<file path="config.mk">
export PLATFORM = ihp-sg13g2
export DESIGN_NAME = fft_output_reorder
export DESIGN_NICKNAME = d
export VERILOG_FILES = /design/src/rtl/fft_output_reorder_pkg.sv /design/src/rtl/fft_pingpong_bank.sv /design/src/rtl/fft_output_reorder.sv
export SDC_FILE = /design/constraint.sdc
export NUM_CORES = 1
export LEC_CHECK = 0
export BUFFER_PORTS_ARGS = -buffer_cell sg13g2_buf_4
export CAP_MARGIN = 20
export CORE_MARGIN = 20
export CORE_UTILIZATION = 55
export DETAILED_ROUTE_END_ITERATION = 7
export GPL_TIMING_DRIVEN = 0
export MAX_ROUTING_LAYER = Metal4
export PLACE_DENSITY_LB_ADDON = 0.2
export RECOVER_POWER = 100
export SLEW_MARGIN = 10
export SYNTH_ARGS = -nofsm -noshare
export SYNTH_HDL_FRONTEND = slang
export SYNTH_SLANG_ARGS = --single-unit
export TNS_END_PERCENT = 30
</file>
<file path="constraint.sdc">
create_clock -name clk -period 3.23 [get_ports clk]
set_clock_uncertainty 0.15 [all_clocks]
set_input_delay 0.646 -clock clk [delete_from_list [all_inputs] [get_ports clk]]
set_output_delay 0.646 -clock clk [all_outputs]
set_load 0.02 [all_outputs]
</file>
<file path="src/rtl/fft_output_reorder_pkg.sv">
// Shared FFT definitions: default datapath sizes, read FSM states and the
// bit-reversal helper used to turn SDF output order into natural order.
package fft_output_reorder_pkg;

   localparam int DEFAULT_WIDTH = 16;
   localparam int DEFAULT_N     = 16;

   // Widest index the bit-reversal helper supports (FFT sizes up to 64K points).
   localparam int BITREV_MAX    = 16;

   typedef enum logic {
      IDLE,
      READ
   } rd_state_t;

   // Reverses the low 'bits' bits of 'value'. The whole word is mirrored first
   // and then shifted down, so the loop bounds stay constant for synthesis.
   function automatic logic [BITREV_MAX-1:0] bitrev(input logic [BITREV_MAX-1:0] value,
                                                    input int bits);
      logic [BITREV_MAX-1:0] flipped;
      for (int i = 0; i < BITREV_MAX; i++) begin
         flipped[i] = value[BITREV_MAX-1-i];
      end
      return flipped >> (BITREV_MAX - bits);
   endfunction

endpackage

</file>
<file path="src/rtl/fft_pingpong_bank.sv">
// Two N-entry complex sample banks. One synchronous write port and one
// combinational read port, each selecting its own bank, so one frame can
// fill while the other drains. Contents have no reset.
module fft_pingpong_bank
   import fft_output_reorder_pkg::*;
#(
   parameter int WIDTH = DEFAULT_WIDTH,
   parameter int N     = DEFAULT_N,
   localparam int LOG2N = $clog2(N)
) (
   input  logic                 clk,
   input  logic                 wr_en,
   input  logic                 wr_bank,
   input  logic [LOG2N-1:0]     wr_addr,
   input  logic [2*WIDTH-1:0]   wr_data,
   input  logic                 rd_bank,
   input  logic [LOG2N-1:0]     rd_addr,
   output logic [2*WIDTH-1:0]   rd_data
);

   logic [2*WIDTH-1:0] mem [2][N];

   // Store one packed {re, im} sample into the selected bank.
   always_ff @(posedge clk) begin
      if (wr_en) begin
         mem[wr_bank][wr_addr] <= wr_data;
      end
   end

   assign rd_data = mem[rd_bank][rd_addr];

endmodule

</file>
<file path="src/rtl/fft_output_reorder.sv">
// Output reorder stage for the radix-2^2 SDF FFT. Samples arrive in
// bit-reversed order and are scattered into a ping-pong bank; a full bank is
// then read out sequentially, giving natural-order bins with an index tag and
// an end-of-frame flag. Back-to-back frames stream without gaps.
module fft_output_reorder
   import fft_output_reorder_pkg::*;
#(
   parameter int WIDTH = DEFAULT_WIDTH,
   parameter int N     = DEFAULT_N,
   localparam int LOG2N = $clog2(N)
) (
   input  logic                    clk,
   input  logic                    rst,
   input  logic                    Enable,
   input  logic                    In_Valid,
   input  logic signed [WIDTH-1:0] In_Re,
   input  logic signed [WIDTH-1:0] In_Im,
   output logic                    Out_Valid,
   output logic signed [WIDTH-1:0] Out_Re,
   output logic signed [WIDTH-1:0] Out_Im,
   output logic [LOG2N-1:0]        Out_Index,
   output logic                    Out_Last
);

   localparam logic [LOG2N-1:0] LAST_IDX = LOG2N'(N - 1);

   rd_state_t          state;
   logic [LOG2N-1:0]   wr_cnt;
   logic [LOG2N-1:0]   wr_addr;
   logic               wr_bank;
   logic               wr_en;
   logic               wr_last;
   logic [1:0]         full;
   logic [1:0]         full_next;
   logic [LOG2N-1:0]   rd_cnt;
   logic [LOG2N-1:0]   rd_addr;
   logic               rd_bank;
   logic               rd_last;
   logic               sel_bank;
   logic               port_bank;
   logic               other_bank;
   logic               other_ready;
   logic [2*WIDTH-1:0] rd_data;

   assign wr_en   = Enable && In_Valid && !rst;
   assign wr_last = wr_en && (wr_cnt == LAST_IDX);
   assign wr_addr = LOG2N'(bitrev(BITREV_MAX'(wr_cnt), LOG2N));

   assign rd_last     = (state == READ) && (rd_cnt == LAST_IDX);
   assign sel_bank    = (full == 2'b11) ? ~wr_bank : full[1];
   assign port_bank   = (state == IDLE) ? sel_bank : rd_bank;
   assign rd_addr     = (state == IDLE) ? '0 : rd_cnt;
   assign other_bank  = ~rd_bank;
   assign other_ready = full[other_bank] || (wr_last && (wr_bank == other_bank));

   // Next full flags: a completed write marks its bank, and draining the last
   // bin frees the read bank; the read takes priority on a collision.
   always_comb begin
      full_next = full;
      if (wr_last) begin
         full_next[wr_bank] = 1'b1;
      end
      if (rd_last) begin
         full_next[rd_bank] = 1'b0;
      end
   end

   // Write side: advance the input counter and flip banks on each completed frame.
   always_ff @(posedge clk) begin
      if (rst || !Enable) begin
         wr_cnt  <= '0;
         wr_bank <= 1'b0;
         full    <= '0;
      end else begin
         full <= full_next;
         if (wr_en) begin
            wr_cnt <= wr_cnt + LOG2N'(1);
            if (wr_last) begin
               wr_bank <= ~wr_bank;
            end
         end
      end
   end

   // Read FSM: start on any full bank, emit N contiguous bins, then chain
   // straight into the other bank if it is ready or go back to idle.
   always_ff @(posedge clk) begin
      if (rst || !Enable) begin
         state     <= IDLE;
         rd_cnt    <= '0;
         rd_bank   <= 1'b0;
         Out_Valid <= 1'b0;
         Out_Re    <= '0;
         Out_Im    <= '0;
         Out_Index <= '0;
         Out_Last  <= 1'b0;
      end else begin
         case (state)
            IDLE: begin
               if (|full) begin
                  state     <= READ;
                  rd_bank   <= sel_bank;
                  rd_cnt    <= LOG2N'(1);
                  Out_Valid <= 1'b1;
                  Out_Re    <= rd_data[2*WIDTH-1:WIDTH];
                  Out_Im    <= rd_data[WIDTH-1:0];
                  Out_Index <= '0;
                  Out_Last  <= 1'b0;
               end else begin
                  Out_Valid <= 1'b0;
                  Out_Last  <= 1'b0;
               end
            end
            READ: begin
               Out_Valid <= 1'b1;
               Out_Re    <= rd_data[2*WIDTH-1:WIDTH];
               Out_Im    <= rd_data[WIDTH-1:0];
               Out_Index <= rd_cnt;
               Out_Last  <= (rd_cnt == LAST_IDX);
               rd_cnt    <= rd_cnt + LOG2N'(1);
               if (rd_last) begin
                  if (other_ready) begin
                     rd_bank <= other_bank;
                  end else begin
                     state <= IDLE;
                  end
               end
            end
            default: begin
               state <= IDLE;
            end
         endcase
      end
   end

   fft_pingpong_bank #(
      .WIDTH (WIDTH),
      .N     (N)
   ) u_bank (
      .clk     (clk),
      .wr_en   (wr_en),
      .wr_bank (wr_bank),
      .wr_addr (wr_addr),
      .wr_data ({In_Re, In_Im}),
      .rd_bank (port_bank),
      .rd_addr (rd_addr),
      .rd_data (rd_data)
   );

endmodule

</file>
# Word level (Yosys, flattened, before mapping)
# Memories as Yosys holds them, arrays and structs flattened.
# Index checks and enable logic that the tools add are counted.
# op_classes
n_mux,36
n_bitwise,8
addsub,2
reduce_logical,15
order_cmp,8
eq_ne,7
# op_table
op,count
$mux W512,1
$bmux W32 S4,1
$demux W32 S4,1
$mux W32,3
$pmux W16 S2,2
$mux W16,2
$pmux W4 S2,2
$mux W1,13
$mux W4,3
$ge A5 B5 Y1 const B,2
$not A4 Y5,2
$add A4 B1 Y4 const B,2
$eq A4 B4 Y1 const B,2
$logic_and A1 B1 Y1,8
$pmux W1 S2,4
$lt A1 B2 Y1 const B,3
$ne A2 B1 Y1 const B,3
$lt A5 B1 Y1 const B,1
$mux W2,2
$not A1 Y1,3
$reduce_and A3 Y1,1
$and A2 B2 Y2,1
$demux W1 S1,2
$eq A2 B2 Y1 const B,1
8 further kinds,11
# totals
input_bits,36
mem_count,1
regBits,51
elab_cells,88
ram_bits,1024
# memory_table
name,words,word_bits,read_ports,rd_clocked_by_memory_dff,wr,line,text
u_bank.mem,2,512,1,0,1,fft_pingpong_bank.sv:21,logic [2*WIDTH-1:0] mem [2][N];

# Depth between registers and ports, before layout
# An unclocked memory read counts as a cell.
# logic_depth
word_depth,9
ltp_mapped,11

# Hierarchy
# A second synthesis with hierarchy kept.
# hier_totals
hier_cells,3333
hier_area_um2,94079.5
# by_module_without_submodules
module,area_each_um2,seq_area_each_um2,instances,cells_per_inst
fft_pingpong_bank,89955.4,50164.5,1,3092
fft_output_reorder,4124.1,2498.4,1,241

# Worst setup path after synthesis
# No wires, ideal clock.
# synth_timing
path_kind,input to register
start,in Enable
end,mem u_bank.mem[0][65] (netlist bit)
setup_slack_ns,1.394
path_buffers,3
setup_time_ns,0.122
arrival_time_ns,1.563
path_stages,8
path_cell_list,nor2b_2 buf_8 nand4_1 nor2_2 and3_1 buf_8 buf_8 mux2_1
# synth_via
elab_chain_cells,4
# synth_rtl
item,line,text
"start, declared",fft_output_reorder.sv:14,"input logic Enable,"
$logic_and A1 B1 Y1 (2 in a row),fft_output_reorder.sv:45,assign wr_en = Enable && In_Valid && !rst;
$mux W1,fft_pingpong_bank.sv:25,if (wr_en) begin
$mux W512 (not written as such),fft_pingpong_bank.sv:26,mem[wr_bank][wr_addr] <= wr_data;
"end, declared",fft_pingpong_bank.sv:21,
# Every way passes these cells.

# Final worst setup path
# layout_timing
start,reg state
end,reg Out_Im[2]
# layout_via
elab_chain_cells,7
elab_cells_between_ends,11
classes_between,eq/ne (1); mux (7); bitwise (2); memory (1)
# layout_rtl
item,line,text
"start, declared",fft_output_reorder.sv:27,rd_state_t state;
"start signal, assigned",fft_output_reorder.sv:89,state <= IDLE;
"start signal, assigned",fft_output_reorder.sv:101,state <= READ;
"start signal, assigned",fft_output_reorder.sv:125,state <= IDLE;
$mux W1 / $mux W4 (equally long branches),"fft_output_reorder.sv:51, fft_output_reorder.sv:52",
$mem_v2 Z2 W512 / $not A4 Y5 (equally long branches),--,
$bmux W32 S4,fft_pingpong_bank.sv:30,assign rd_data = mem[rd_bank][rd_addr];
$mux W32 (not written as such) (2 in a row),fft_pingpong_bank.sv:30,
$mux W16,fft_output_reorder.sv:100,if (|full) begin
$pmux W16 S2,fft_output_reorder.sv:98,case (state)
"end signal, assigned",fft_output_reorder.sv:106,Out_Im <= rd_data[WIDTH-1:0];
"end signal, assigned",fft_output_reorder.sv:117,Out_Im <= rd_data[WIDTH-1:0];
"end, declared",fft_output_reorder.sv:20,"output logic signed [WIDTH-1:0] Out_Im,"
# Several ways; a longest one is shown, not always the timed one. The select of a mux whose other input is x is not followed.
# A chain may end at the register's enable or synchronous reset.

==> impl_metrics.sql <==
INSERT INTO impl_metrics (metric_group, metric, value, unit) VALUES
('synth', 'synth-seq-area-share', '0.564', ''),
('sta', 'maxSlewViolCount', '0', ''),
('placement', 'place_congestion', '0.682', ''),
('outcome', 'violations', 'max-fanout violations', ''),
('worst_setup_path', 'cp-end-kind', 'flip-flop', ''),
('worst_setup_path', 'nature_of_the_critical_path_startpoint', 'flip-flop', ''),
('sta', 'final-setup-viol-count', '0', ''),
('clock_tree', 'cts-buffers-inserted', '184', ''),
('die', 'number_of_placed_i_o_pins', '74', ''),
('worst_setup_path', 'cp.required', '3370', 'ps'),
('power_and_ir_drop', 'cell_area_power_density', '288', 'nW/um^2'),
('drt', 'drt_via_density', '6.89', ''),
('clock_tree', 'clock_sinks', '1075', ''),
('grt', 'grt_start_max_net_pins', '17', ''),
('synth', 'synth_area_leaders', 'sg13g2_dfrbpq_1, sg13g2_mux2_1, sg13g2_mux4_1', ''),
('grt', 'grt.overflow.total', '0', ''),
('synth', 'synth_area_leader_cell', 'sg13g2_dfrbpq_1', ''),
('clock_tree', 'clk_pin_slew_worst_paths', '30', 'ps'),
('finish', 'layout.filler_cells', '7452', ''),
('power_and_ir_drop', 'irDropWorstVdd', '4.93', 'mV'),
('drt', 'total_number_of_vias', '37342', ''),
('synth', 'cell_variety_after_synth', '39', ''),
('sta', 'period_minus_slack', '3210', 'ps'),
('die', 'die_area', '204000', 'sq um'),
('outcome', 'status', 'complete, but fails checks', ''),
('drt', 'antenna_violating_nets_post_route', '0', ''),
('synth', 'postSynthRegisterBits', '1075', ''),
('worst_setup_path', 'criticalPathCategory', 'reg2reg', ''),
('sta', 'setup_tns', '0', 'ps'),
('sta', 'max_clock_freq', '0.312', 'GHz'),
('finish', 'drive_above_1_share', '0.0679', ''),
('clock_tree', 'cts.root.buffer_cell', 'sg13g2_buf_16', ''),
('clock_tree', 'clock_tree.htree_level_count', '5', ''),
('clock_tree', 'cts-root-to-sink-buffers', '4', ''),
('sta', 'slew_headroom', '0.607', ''),
('finish', 'final_nets', '5449', ''),
('sta', 'worst_slew_pin_slew', '985', 'ps'),
('drt', 'drc', '0', ''),
('clock_tree', 'tritoncts', 'built', ''),
('die', 'die_width', '452', 'um'),
('clock_tree', 'insertion_delay', '420', 'ps'),
('die', 'die_h', '452', 'um'),
('drt', 'post_drt_wl_per_cell', '51.0', 'um'),
('synth', 'netlist_instances', '3758', ''),
('drt', 'wl', '276', 'mm'),
('worst_setup_path', 'worst_ep_arrival_time', '3350', 'ps'),
('synth', 'synth_largest_type_area_fraction', '0.564', ''),
('drt', 'firstDrtPassIters', '6', ''),
('sta', 'period_share', '0.993', ''),
('die', 'floorplan.initialDensity', '0.556', ''),
('clock_tree', 'post-cts-setup-buffer-count', '0', ''),
('die', 'core_region_area', '168000', 'sq um'),
('finish', 'area_growth_syn_to_layout', '19.5', '%'),
('sta', 'drv_fanout', '1', ''),
('run', 'maxCapViolCount', '0', ''),
('sta', 'final_hold_viol_count', '0', ''),
('placement', 'detailed_placement_hpwl', '219', 'mm'),
('drt', 'initialDrtViolationCount', '3596', ''),
('die', 'num_rows', '108', ''),
('die', 'inserted_tap_cell_count', '0', ''),
('power_and_ir_drop', 'power.static_leakage', '4300', 'nW'),
('sta', 'hold-worst-slack', '161', 'ps'),
('synth', 'top_ff_cell_synth', 'sg13g2_dfrbpq_1', ''),
('grt', 'wire_length_of_the_first_global_routing_pass', '371', 'mm'),
('worst_setup_path', 'worstPathMaxFanout', '8', ''),
('synth', 'post_synthesis_instance_area', '93300', 'sq um'),
('grt', 'via_count_of_the_first_global_routing_pass', '37175', ''),
('grt', 'gr-usage-all-layers', '0.236', ''),
('synth', 'syn_area_per_cell', '24.8', 'sq um'),
('min_path', 'hold_class', 'reg2reg', ''),
('synth', 'yosysWarningCount', '1', ''),
('placement', 'io_buffers', '40', ''),
('sta', 'rsz0062_at_grt', 'no', ''),
('grt', 'antenna_found_initial', '2', '');
==> synth_stat cells (all sizes together) (4+ instances only) <==
| cell type | instances |
|---|---|
| nor3 | 90 |
| dfrbpq | 1075 |
| nor2b | 5 |
| nand2 | 79 |
| a21oi | 86 |
| inv | 57 |
| mux2 | 1081 |
| or2 | 16 |
| nand2b | 94 |
| buf | 455 |
| nor2 | 70 |
| a221oi | 91 |
| nor4 | 48 |
| mux4 | 141 |
| xnor2 | 4 |
| nand3b | 31 |
| and2 | 50 |
| a21o | 21 |
| o21ai | 124 |
| or4 | 22 |
| nand3 | 19 |
| a22oi | 47 |
| or3 | 23 |
| nand4 | 25 |
==> routing by layer <==
layer | routed length [um] | up-vias | track usage | share of wire
Metal4 | 25600 | 0 | 0.0231 | 0.093
Metal1 | - | 16896 | - | -
Metal3 | 130000 | 2308 | 0.294 | 0.47
Metal5 | 0 | - | - | 0
Metal2 | 120000 | 18138 | 0.378 | 0.44
==> final timing paths <==
path                     start      endpoint  slack, ps  cells after the start
setup / recovery         state     Out_Im[2]         20                     14
hold / removal    Out_Index[1]  Out_Index[1]        160                      2
setup reg to reg         state     Out_Im[2]         20                     14
hold reg to reg   Out_Index[1]  Out_Index[1]        160                      2
==> registers in the layout (all words and copies together) (netlist names) <==
name and flops:
rd_cnt 4, Out_Valid 1, wr_cnt 4, Out_Index 4
Out_Im 16, u_bank.mem 1024, Out_Last 1, rd_bank 1
Out_Re 16, state 1, wr_bank 1, full 2
==> cells by family (layout without fill, tap and decap cells) <==
kind of cell / Yosys count / count (layout) / share of synthesized area
buf+inv: 512 / 1099 / 0.0653
flops: 1075 / 1075 / 0.564
xor+xnor: 5 / 5 / 0.000778
simple gates: 574 / 574 / 0.0589
compound gates: 369 / 369 / 0.0429
mux: 1222 / 1222 / 0.268
other cells: 1 / 1076 / 0.0000778
==> cells in the final DEF (no fill, tap or decap), drive strengths merged, types with 22 or more instances in the layout <==
master / instances
nor4: 48
and2: 50
mux4: 141
or3: 23
tiehi: 1075
a21oi: 86
nand2: 79
buf: 1040
mux2: 1081
nor3: 90
nand4: 25
dfrbpq: 1075
o21ai: 124
nand3b: 31
inv: 57
nor2: 70
nand2b: 94
a221oi: 91
a22oi: 47
or4: 22
==> worst max-delay path: stages (launching register included) <==
cell and delay, ps:
sg13g2_dfrbpq_1 190, sg13g2_buf_8 70, sg13g2_buf_1 270, sg13g2_buf_16 160, sg13g2_buf_1 180, sg13g2_buf_4 180, sg13g2_buf_2 190, sg13g2_nand2_1 100
sg13g2_buf_4 110, sg13g2_buf_1 220, sg13g2_nor2_2 210, sg13g2_buf_1 280, sg13g2_buf_2 360, sg13g2_a221oi_1 260, sg13g2_nand3b_1 150
==> metrics by stage <==
step                std cells  instance area [sq um]  setup WS, ps  utilization  total power [W]
floorplan                4832                 101000          1390            -           0.0190
global placement         4872                 102000           803        0.606           0.0192
detailed placement       5227                 104000          -134        0.621           0.0192
global route             5419                 111000          49.9        0.664           0.0326
CTS                      5419                 113000           101        0.673           0.0319
finish                   5420                 112000          23.4        0.664           0.0321
==> layout make-up <==
type / instances / area [sq um] / area share
diodes: 1 / 5.44 / 0.0000488
plain buffers: 455 / 4590 / 0.0412
clock buffers: 192 / 8710 / 0.0781
inverters: 57 / 314 / 0.00282
multi-input cells: 2170 / 34500 / 0.310
flip-flops and latches: 1075 / 52700 / 0.472
tie cells: 1075 / 7800 / 0.0700
repair buffers: 395 / 2900 / 0.0260
==> report_power, final <==
| group | switching (W) | total, W | internal [W] |
|---|---|---|---|
| Combinational | 0.000477 | 0.000727 | 0.000250 |
| Clock | 0.00433 | 0.0130 | 0.00865 |
| Sequential | 0.0000906 | 0.0184 | 0.0183 |
| Total | 0.00490 | 0.0321 | 0.0272 |
==> repair_timing <==
action                                  CTS  global route
endpoints found under the hold margin     0             0
gates resized for setup                   3             7
hold buffers                              0             0
cloned                                    0             0
endpoints found under the setup margin   20            16
Note: power is estimated with default switching activity, not from simulation.
